File: config.mk
export PLATFORM = ihp-sg13g2
export DESIGN_NAME = rom_arbiter
export DESIGN_NICKNAME = d
export VERILOG_FILES = /design/src/rtl/rom_arbiter_pkg.sv /design/src/rtl/rom_arbiter_rr_picker.sv /design/src/rtl/rom_arbiter.sv
export SDC_FILE = /design/constraint.sdc
export NUM_CORES = 1
export LEC_CHECK = 0
export BUFFER_PORTS_ARGS = -buffer_cell sg13g2_buf_4
export CAP_MARGIN = 25
export CORE_MARGIN = 20
export CORE_UTILIZATION = 36
export CTS_CLUSTER_DIAMETER = 80
export DETAILED_ROUTE_END_ITERATION = 16
export PLACE_DENSITY = 0.88
export REMOVE_ABC_BUFFERS = 1
export SETUP_SLACK_MARGIN = 0.2
export SYNTH_ARGS = -nofsm -noshare
export SYNTH_HDL_FRONTEND = slang
export SYNTH_SLANG_ARGS = --single-unit
File: constraint.sdc
create_clock -name clk -period 2.15 [get_ports clk]
set_input_delay 0.1075 -clock clk [delete_from_list [all_inputs] [get_ports clk]]
set_output_delay 0.1075 -clock clk [all_outputs]
set_load 0.05 [all_outputs]
File: src/rtl/rom_arbiter_pkg.sv
// Shared types and constants for the two-requester ROM arbiter.
package rom_arbiter_pkg;

    // Number of requesters sharing the ROM port.
    localparam int unsigned NREQ = 2;

    // Transaction sequencing: accept, let the ROM sample, return response.
    typedef enum logic [1:0] {
        IDLE  = 2'd0,
        ISSUE = 2'd1,
        RESP  = 2'd2
    } state_e;

    // Index of the set bit in a two-requester one-hot vector.
    function automatic logic onehot_to_idx(input logic [NREQ-1:0] oh);
        return oh[1];
    endfunction

endpackage

File: src/rtl/rom_arbiter_rr_picker.sv
// Round-robin choice between two requesters.
module rr_picker
    import rom_arbiter_pkg::*;
(
    input  logic [NREQ-1:0] i_req,
    input  logic            i_last,
    output logic [NREQ-1:0] o_pick
);

    // On contention the requester not served last wins; otherwise pass the lone request through.
    always_comb begin
        o_pick = '0;
        if (i_req[0] && i_req[1]) begin
            o_pick = i_last ? 2'b01 : 2'b10;
        end else begin
            o_pick = i_req;
        end
    end

endmodule

File: src/rtl/rom_arbiter.sv
// Two-requester round-robin arbiter in front of a single-port genrom.
// One transaction every three cycles: grant, ROM sample, response.
module rom_arbiter
    import rom_arbiter_pkg::*;
#(
    parameter  int unsigned MEM_ADDR  = 4,
    parameter  int unsigned MEM_EXTRA = 4,
    localparam int unsigned DW        = (2 ** MEM_EXTRA) * 8
) (
    input  logic                 clk,
    input  logic                 reset,
    input  logic [NREQ-1:0]      req,
    input  logic [MEM_ADDR:0]    req_addr0,
    input  logic [MEM_ADDR:0]    req_addr1,
    input  logic [MEM_EXTRA-1:0] req_extra0,
    input  logic [MEM_EXTRA-1:0] req_extra1,
    input  logic [MEM_ADDR:0]    req_lb0,
    input  logic [MEM_ADDR:0]    req_ub0,
    input  logic [MEM_ADDR:0]    req_lb1,
    input  logic [MEM_ADDR:0]    req_ub1,
    output logic [NREQ-1:0]      gnt,
    output logic [NREQ-1:0]      rsp_valid,
    output logic [DW-1:0]        rsp_data,
    output logic                 rsp_error,
    output logic [MEM_ADDR:0]    mem_addr,
    output logic [MEM_EXTRA-1:0] mem_extra,
    output logic [MEM_ADDR:0]    mem_lower_bound,
    output logic [MEM_ADDR:0]    mem_upper_bound,
    input  logic [DW-1:0]        mem_data,
    input  logic                 mem_error
);

    state_e                 r_state;
    state_e                 w_state_d;
    logic                   r_last;
    logic [NREQ-1:0]        r_owner;
    logic [MEM_ADDR:0]      r_mem_addr;
    logic [MEM_EXTRA-1:0]   r_mem_extra;
    logic [MEM_ADDR:0]      r_mem_lb;
    logic [MEM_ADDR:0]      r_mem_ub;
    logic [NREQ-1:0]        w_pick;
    logic                   w_sel;

    rr_picker u_picker (
        .i_req  (req),
        .i_last (r_last),
        .o_pick (w_pick)
    );

    assign w_sel           = onehot_to_idx(gnt);
    assign mem_addr        = r_mem_addr;
    assign mem_extra       = r_mem_extra;
    assign mem_lower_bound = r_mem_lb;
    assign mem_upper_bound = r_mem_ub;

    // Next state and combinational outputs; everything is held quiet while reset is low.
    always_comb begin
        w_state_d = r_state;
        gnt       = '0;
        rsp_valid = '0;
        rsp_data  = '0;
        rsp_error = 1'b0;
        if (reset) begin
            unique case (r_state)
                IDLE: begin
                    if (|req) begin
                        gnt       = w_pick;
                        w_state_d = ISSUE;
                    end
                end
                ISSUE: begin
                    w_state_d = RESP;
                end
                RESP: begin
                    rsp_valid = r_owner;
                    rsp_error = mem_error;
                    // An erroring fetch never leaks ROM contents.
                    rsp_data  = mem_error ? '0 : mem_data;
                    w_state_d = IDLE;
                end
                default: begin
                    w_state_d = IDLE;
                end
            endcase
        end
    end

    // State, round-robin pointer, owner and the registered ROM request.
    always_ff @(posedge clk) begin
        if (!reset) begin
            r_state     <= IDLE;
            r_last      <= 1'b1;
            r_owner     <= '0;
            r_mem_addr  <= '0;
            r_mem_extra <= '0;
            r_mem_lb    <= '0;
            r_mem_ub    <= '0;
        end else begin
            r_state <= w_state_d;
            if (|gnt) begin
                r_last      <= w_sel;
                r_owner     <= gnt;
                r_mem_addr  <= w_sel ? req_addr1  : req_addr0;
                r_mem_extra <= w_sel ? req_extra1 : req_extra0;
                r_mem_lb    <= w_sel ? req_lb1    : req_lb0;
                r_mem_ub    <= w_sel ? req_ub1    : req_ub0;
            end
        end
    end

endmodule
==> results of run 1 <==
[worst paths after layout]
path | start | endpoint | slack, ps | depth (start not counted)
max | r_state[0] | rsp_data[32] | 450 | 8
max reg2reg | r_state[1] | mem_lower_bound[3] | 780 | 6
min reg2reg | r_state[1] | r_state[1] | 290 | 1
min | req_addr0[0] | mem_addr[0] | 80 | 3
[through the flow]
step	std cells	instance area, um^2
floorplan	277	3480
global placement	635	8420
detailed placement	635	8420
CTS	640	8490
global route	640	8490
finish	640	8490
[flip-flops by register name, indices dropped and copies added (netlist names)]
name,flops
mem_upper_bound,5
r_state,2
mem_addr,5
r_owner,2
mem_extra,4
mem_lower_bound,5
r_last,1
[cell usage after synthesis (2+ instances only)]
cell	count
inv_1	5
nand3_1	2
buf_8	4
a21oi_2	20
nor2_1	2
o21ai_1	21
buf_1	6
and2_1	128
nand4_1	2
buf_2	4
a21oi_1	18
buf_4	11
dfrbpq_1	24
nor3_1	2
nand2_1	24
[routing by layer]
layer / up-vias / part of all wire / global-route usage
Metal5: - / 0.0041 / 0.00182
Metal4: 4 / 0.039 / 0.0136
Metal3: 120 / 0.53 / 0.292
Metal2: 1494 / 0.43 / 0.349
Metal1: 1603 / - / -
[logic make-up after synthesis]
family / Yosys count / synth area share
other cells: 1 / 0.00199
compound gates: 59 / 0.177
buf+inv: 31 / 0.101
flops: 24 / 0.322
simple gates: 164 / 0.398
[cells in the final DEF (no fill, tap or decap)]
cell / count
a21oi_1: 18
a21oi_2: 20
and2_1: 128
buf_1: 35
buf_2: 1
buf_4: 327
dfrbpq_1: 24
inv_1: 5
inv_2: 1
nand2_1: 24
nand2b_1: 1
nand3_1: 2
nand4_1: 2
nor2_1: 2
nor2_2: 1
nor3_1: 2
nor3_2: 1
o21ai_1: 21
or2_1: 1
tiehi: 24
[power by group]
part	switching, mW	internal (mW)	total [mW]
logic	0.215	0.234	0.449
registers	0.0147	0.649	0.664
clock network	0.0941	0.0858	0.180
[worst register-to-register path, stage by stage (launching register included)]
cell and delay, ps:
dfrbpq_1 200, nor2_2 80, nand4_1 350, inv_2 160, buf_1 250, a21oi_2 110, a21oi_1 90
[layout make-up]
cell class / instances / area, um^2
inverters: 6 / 34.5
tie cells: 24 / 174
flip-flops and latches: 24 / 1180
repair buffers: 358 / 4940
multi-input cells: 223 / 2100
fillers: 330 / 989
clock buffers: 5 / 72.6
==> run_results.csv, run 1 <==
group,metric,value,unit
run_status,status,"finished clean",
worst_setup_path,path_cells,"inv_1 -> nand2_1 -> nor3_2 -> buf_1 -> buf_1 -> buf_1 -> and2_1 -> buf_4",
clock_tree,cts_buffers,5,
routing,vias,3221,
worst_setup_path,critPathMaxFanout,8,
routing,wire_per_inst,38.2,um
worst_setup_path,arrival,1600,ps
worst_setup_path,crit_family,"buffers and inverters",
yosys,netlist_area,0.00365,mm^2
global_routing,overflow,0,
routing,via_per_inst,5.03,
timing,fmax,587,MHz
clock_tree,path_clk_slew,50,ps
power_and_ir_drop,peakVddDrop,3630,uV
yosys,ys_top_cells_by_area,"dfrbpq_1 (32%), and2_1 (32%), a21oi_2 (8.0%)",
routing,firstDrtPassIters,4,
yosys,ys_ff_latch,24,
finish,drive_gt1_frac,0.548,
routing,wl_metal3,12900,um
placement,place_hpwl,23000,um
clock_tree,hold_buffers,0,
floorplanning,die_area,0.0198,mm^2
finish,syn2layout_area_growth,133,%
routing,drc,0,
floorplanning,design.core.area,0.00948,mm^2
clock_tree,postCtsSetupBuffers,0,
worst_setup_path,required,2040,ps
clock_tree,root_buffer,"buf_4",
worst_setup_path,path_class,"reg -> out",
timing,finClkSkew,1.85,ps
timing,rsz0062_at_grt,"no",
power_and_ir_drop,powerDensity,152,mW/mm^2
timing,finalHoldViolations,0,
worst_setup_path,critPathMaxStageDelay,200,ps
finish,layout.nets,813,
finish,final_core_util,0.896,
global_routing,grt_util_all_layers,0.163,
yosys,synth_area_leader_cell,"dfrbpq_1",
timing,holdWs,77.2,ps
global_routing,grt_max_degree,9,
clock_tree,insertion_delay,190,ps
yosys,synth_top_area_share,0.322,
placement,dp_slack,681,ps
routing,drt_iter0_drc,203,
routing,wl_metal4,943,um
routing,wirelength_metal2,10500,um
yosys,synthCells,279,
power_and_ir_drop,power.total,1.29,mW
floorplanning,fp.dieW,141,um
timing,period_needed,1700,ps
yosys,ys_types,21,
clock_tree,cts_tree,"built",
global_routing,antenna_found_initial,0,
global_routing,grt_pass1_wl,32100,um
timing,finalMaxSlewViolations,0,
placement,place_congestion,0.752,
floorplanning,die_h,141,um
floorplanning,num_rows,25,
timing,fin_tns_setup,0,ps
routing,routed_wl,24500,um
global_routing,grt_pass1_vias,3149,
yosys,yosys_warnings,1,
routing,final_antenna_net_count,0,
worst_setup_path,slowest_stage,"nor3_2",
clock_tree,cts_buffer_depth,2,
worst_setup_path,startpoint_type,"register",
finish,antenna_cells,0,
worst_setup_path,crit_top_cell,"buf_1",
clock_tree,cts_resized,0,
clock_tree,clkSinkCount,24,
yosys,ys_seq_area_frac,0.322,
timing,drv_fanout,0,
worst_setup_path,path_buf_inv,5,
floorplanning,tap_cells,0,
yosys,syn_area_per_cell,13.1,um^2
placement,portBuffers,322,
timing,period_share,0.793,
timing,worst_pin_slew,383,ps
timing,setup_viol_count_final,0,
floorplanning,io_pins,323,
floorplanning,initial_core_util,0.385,
min_path,hold_class,"in -> reg",
timing,relSlewSlack,0.847,
flow_run,drv_cap,0,
worst_setup_path,cp-end-kind,"output pin",
power_and_ir_drop,p_leak,177,nW
timing,setup_ws,445,ps
clock_tree,cts_max_level,2,
yosys,synth_flop_cell,"dfrbpq_1",
No activity file was read; power rests on OpenSTA's default activity.
==> run 2: changes to the inputs <==
--- a/config.mk
+++ b/config.mk
@@ -8,10 +8,10 @@
 export BUFFER_PORTS_ARGS = -buffer_cell sg13g2_buf_4
 export CAP_MARGIN = 25
 export CORE_MARGIN = 20
-export CORE_UTILIZATION = 36
+export CORE_UTILIZATION = 30
 export CTS_CLUSTER_DIAMETER = 80
 export DETAILED_ROUTE_END_ITERATION = 16
-export PLACE_DENSITY = 0.88
+export PLACE_DENSITY = 0.78
 export REMOVE_ABC_BUFFERS = 1
 export SETUP_SLACK_MARGIN = 0.2
 export SYNTH_ARGS = -nofsm -noshare
==> constraint.sdc (replaced) <==
create_clock -name clk -period 1.35 [get_ports clk]
set_input_delay 0.0675 -clock clk [delete_from_list [all_inputs] [get_ports clk]]
set_output_delay 0.0675 -clock clk [all_outputs]
set_load 0.05 [all_outputs]
==> run_results.csv, run 2 (synthesized netlist as in run 1, its figures left out) <==
group,metric,value,unit
global_routing,grt_max_degree,9,
finish,final_common_cell,"buf_4",
power_and_ir_drop,power.total,2.20,mW
routing,final_antenna_net_count,0,
finish,syn2layout_area_growth,191,%
clock_tree,insertion_delay,190,ps
worst_setup_path,crit_top_cell,"buf_8",
power_and_ir_drop,pwr-share-seq,0.482,
global_routing,overflow,0,
timing,relSlewSlack,0.927,
floorplanning,design.core.area,0.0116,mm^2
global_routing,metal4_usage,0.0177,
floorplanning,die_h,150,um
timing,worst_pin_slew,184,ps
routing,via_per_inst,5.72,
worst_setup_path,critPathMaxFanout,7,
timing,fmax,767,MHz
finish,layoutNonFillerInstCount,668,
global_routing,gr-usage-metal2,0.353,
min_path,hold_class,"in -> reg",
timing,drv_fanout,0,
placement,place_congestion,0.623,
finish,final_area,0.0106,mm^2
flow_run,drv_cap,0,
timing,finalHoldViolations,0,
placement,dp.cells,640,
timing,period_needed,1300,ps
worst_setup_path,path_class,"reg -> out",
clock_tree,root_buffer,"buf_4",
worst_setup_path,slowest_stage,"dfrbpq_2",
floorplanning,io_pins,323,
power_and_ir_drop,p_int,1.63,mW
finish,antenna_cells,0,
placement,place_hpwl,22500,um
routing,vias,3822,
timing,period_share,0.966,
global_routing,grt_pass1_wl,35500,um
floorplanning,initial_core_util,0.314,
worst_setup_path,path_cells,"inv_2 -> nand2_2 -> nor3_2 -> buf_2 -> buf_8 -> buf_4 -> and2_1 -> buf_8",
floorplanning,fp.dieW,150,um
finish,layout.nets,841,
timing,finClkSkew,2.36,ps
power_and_ir_drop,swShare,0.260,
power_and_ir_drop,pwr-share-clk,0.130,
timing,holdWs,37.6,ps
placement,portBuffers,322,
worst_setup_path,startpoint_type,"register",
global_routing,grt_util_metal3,0.271,
power_and_ir_drop,p_leak,278,nW
placement,dp_slack,147,ps
worst_setup_path,critPathMaxStageDelay,200,ps
timing,fin_tns_setup,0,ps
worst_setup_path,crit_family,"buffers and inverters",
finish,drive_gt1_frac,0.659,
power_and_ir_drop,powerDensity,207,mW/mm^2
power_and_ir_drop,switchingPower,572,uW
floorplanning,die_area,0.0226,mm^2
clock_tree,path_clk_slew,40,ps
global_routing,antenna_found_initial,0,
timing,rsz0062_at_grt,"yes",
routing,wire_per_inst,47.4,um
worst_setup_path,cp-end-kind,"output pin",
worst_setup_path,arrival,1240,ps
timing,finalMaxSlewViolations,0,
worst_setup_path,required,1280,ps
clock_tree,cts_tree,"built",
global_routing,grt-busiest-layer,"Metal2",
global_routing,grt_pass1_vias,3442,
run_status,status,"finished clean",
clock_tree,clkSinkCount,24,
clock_tree,cts_buffer_depth,2,
finish,final_core_util,0.914,
floorplanning,num_rows,28,
clock_tree,cts_buffers,5,
placement,placed_area,0.00846,mm^2
routing,routed_wl,31700,um
power_and_ir_drop,combPwrFrac,0.387,
routing,drt_iter0_drc,336,
global_routing,grt_util_all_layers,0.158,
routing,firstDrtPassIters,4,
routing,drc,0,
worst_setup_path,path_buf_inv,5,
timing,setup_viol_count_final,0,
timing,setup_ws,45.9,ps
floorplanning,tap_cells,0,
power_and_ir_drop,peakVddDrop,10700,uV
clock_tree,cts_max_level,2,
finish,final_cell_mix,"buf_4 (201), buf_8 (151), and2_1 (93)",
==> run 2: cell types whose count changed in the layout (fill, tap and decap cells not counted), moves of 7 or more <==
cell and delta:
buf_2 +12, buf_4 -126, and2_2 +35, buf_1 -16
buf_8 +151, and2_1 -35, buf_16 +7
==> run 2: power groups by stage <==
stage | combinational, mW | clock (mW) | sequential [mW]
after floorplan | 0.197 | 0 | 1.14
after global placement | 0.704 | 0 | 1.07
after detailed placement | 0.711 | 0 | 1.07
after CTS | 0.769 | 0.289 | 1.06
after global routing | 0.885 | 0.317 | 1.06
final | 0.852 | 0.287 | 1.06
==> run 2: path summary, 6_finish.rpt <==
check             startpoint                  to  slack, ps  cells past startpoint
setup / recovery  r_state[0]        rsp_data[67]         50                      8
hold reg to reg   r_state[1]          r_state[1]        310                      1
hold / removal    req_lb0[4]  mem_lower_bound[4]         40                      3
setup reg to reg  r_state[0]  mem_upper_bound[0]        230                      8
==> run 2: worst register-to-register path, delay by kind of cell (launching register included) <==
kind	cells	stage delay (ps)
AO/OA/AOI/OAI	2	140
buffers and inverters	4	400
flip-flops	1	200
AND/OR/NAND/NOR	2	250
==> run 2: timing repair <==
item | 4_1_cts | 5_1_grt
pin swaps | 28 | 102
endpoints found under the setup margin | 129 | 148
hold buffers | 0 | 0
resized for setup | 148 | 115
setup buffers | 18 | 5
cloned | 0 | 0
==> run 2: final cells by class <==
class | instances | area, um^2
fill | 246 | 1000
clock buffer | 5 | 72.6
multi-input combinational | 223 | 2190
timing repair buffer | 386 | 6980
sequential | 24 | 1180
inverter | 6 | 38.1
tie | 24 | 174
==> run 2: layer usage <==
metal	vias up	routed length, um
Metal1	1662	-
Metal2	1904	13700
Metal3	252	15400
Metal4	4	2550
Metal5	-	16
==> run 3: changes to the inputs <==
==> constraint.sdc (replaced) <==
create_clock -name clk -period 1.35 [get_ports clk]
set_input_delay 0.27 -clock clk [delete_from_list [all_inputs] [get_ports clk]]
set_output_delay 0.27 -clock clk [all_outputs]
set_load 0.05 [all_outputs]
==> run_results.csv, run 3 (synthesized netlist as in run 1, its figures left out) <==
group,metric,value,unit
timing,fmax,655,MHz
placement,portBuffers,322,
timing,period_needed,1530,ps
power_and_ir_drop,p_leak,271,nW
floorplanning,tap_cells,0,
routing,drc,0,
worst_setup_path,crit_top_cell,"buf_1",
routing,wl_metal3,16100,um
finish,drive_gt1_frac,0.670,
clock_tree,cts_max_level,2,
global_routing,grt_util_all_layers,0.169,
worst_setup_path,slowest_stage,"dfrbpq_2",
floorplanning,design.core.area,0.0116,mm^2
routing,wl_metal4,3180,um
routing,via_per_inst,6.21,
timing,rsz0062_at_grt,"yes",
global_routing,grt_max_degree,9,
timing,setup_viol_count_final,129,
routing,wirelength_metal2,14600,um
run_status,status,"complete, but fails checks",
timing,worst_pin_slew,202,ps
worst_setup_path,cp-end-kind,"output pin",
routing,routed_wl,34100,um
worst_setup_path,critPathMaxStageDelay,200,ps
global_routing,antenna_found_initial,0,
finish,layout.nets,845,
finish,layoutNonFillerInstCount,672,
power_and_ir_drop,powerDensity,208,mW/mm^2
finish,final_common_cell,"buf_4",
finish,final_core_util,0.950,
finish,n_fill_cell,187,
routing,firstDrtPassIters,4,
routing,drt_iter0_drc,411,
global_routing,grt_pass1_vias,3566,
worst_setup_path,arrival,1260,ps
timing,finalHoldViolations,0,
power_and_ir_drop,power.total,2.30,mW
finish,final_cell_mix,"buf_4 (205), buf_8 (135), and2_1 (82)",
clock_tree,cts_buffer_depth,2,
worst_setup_path,path_cells,"inv_2 -> nand2_2 -> buf_1 -> buf_1 -> buf_1 -> buf_1 -> buf_2 -> buf_8 -> nor3_2 -> buf_8",
timing,period_share,1.13,
floorplanning,num_rows,28,
clock_tree,root_buffer,"buf_4",
global_routing,overflow,0,
placement,place_congestion,0.626,
routing,vias,4172,
worst_setup_path,path_buf_inv,8,
finish,antenna_cells,0,
timing,setup_ws,-176,ps
worst_setup_path,required,1080,ps
timing,finalMaxSlewViolations,0,
clock_tree,insertion_delay,200,ps
clock_tree,clkSinkCount,24,
min_path,hold_class,"in -> reg",
worst_setup_path,critPathMaxFanout,3,
placement,placed_area,0.00874,mm^2
finish,final_area,0.0111,mm^2
floorplanning,die_h,150,um
worst_setup_path,crit_family,"buffers and inverters",
placement,dp.cells,642,
clock_tree,path_clk_slew,50,ps
flow_run,drv_cap,0,
worst_setup_path,path_class,"reg -> out",
worst_setup_path,startpoint_type,"register",
routing,wire_per_inst,50.7,um
routing,final_antenna_net_count,0,
clock_tree,hold_buffers,0,
clock_tree,cts_tree,"built",
global_routing,grt_pass1_wl,38200,um
timing,relSlewSlack,0.919,
floorplanning,die_area,0.0226,mm^2
floorplanning,fp.dieW,150,um
timing,fin_tns_setup,-16240,ps
finish,syn2layout_area_growth,203,%
run_status,violations,"negative setup slack",
floorplanning,io_pins,323,
placement,place_hpwl,22400,um
timing,drv_fanout,0,
floorplanning,initial_core_util,0.314,
power_and_ir_drop,peakVddDrop,3700,uV
timing,finClkSkew,6.95,ps
clock_tree,cts_buffers,5,
## run 3: per-stage QoR
| stage | hold slack, ps | setup slack (ps) |
|---|---|---|
| 5_1_grt | 227 | -220 |
| 4_1_cts | 231 | -28.2 |
| 6_report | 235 | -176 |
| 3_3_place_gp | 272 | 34.6 |
| 2_1_floorplan | 262 | -1240 |
| 3_5_place_dp | 280 | -14.5 |
## run 3: final timing paths
path	slack, ps	cells after the start	startpoint	endpoint
max reg2reg	100	11	r_state[0]	r_owner[1]
min	230	3	req_ub0[0]	mem_upper_bound[0]
min reg2reg	330	2	r_owner[0]	r_owner[0]
max	-180	10	r_state[0]	rsp_error
## run 3: area by class of cell
cell class | count | area [um^2] | area share
clock buffer | 5 | 72.6 | 0.00656
inverter | 6 | 38.1 | 0.00345
multi-input combinational | 223 | 2220 | 0.200
sequential | 24 | 1180 | 0.107
tie | 24 | 174 | 0.0158
timing repair buffer | 390 | 7380 | 0.667
## run 3: timing repair
item	in CTS	in global routing
setup buffers	20	5
endpoints found under the setup margin	132	154
resized for setup	174	76
pin swaps	122	17
## run 3: worst register-to-register path: stages, from the launching register on
cell	delay, ps
dfrbpq_2	200
buf_1	70
nor2_2	80
nand4_1	160
inv_1	100
buf_1	80
buf_1	80
buf_1	80
buf_1	70
buf_1	70
buf_1	70
o21ai_1	60
## run 3: metal layers
layer	vias to the layer above	share of wire	global-route usage
Metal5	-	0.0063	0
Metal3	382	0.47	0.282
Metal1	1663	-	-
Metal2	2111	0.43	0.384
Metal4	16	0.093	0.0231
## run 3: where the power goes
group	switching [mW]	internal (mW)
clock	0.177	0.137
sequential	0.0274	1.03
combinational	0.432	0.489
total	0.636	1.66
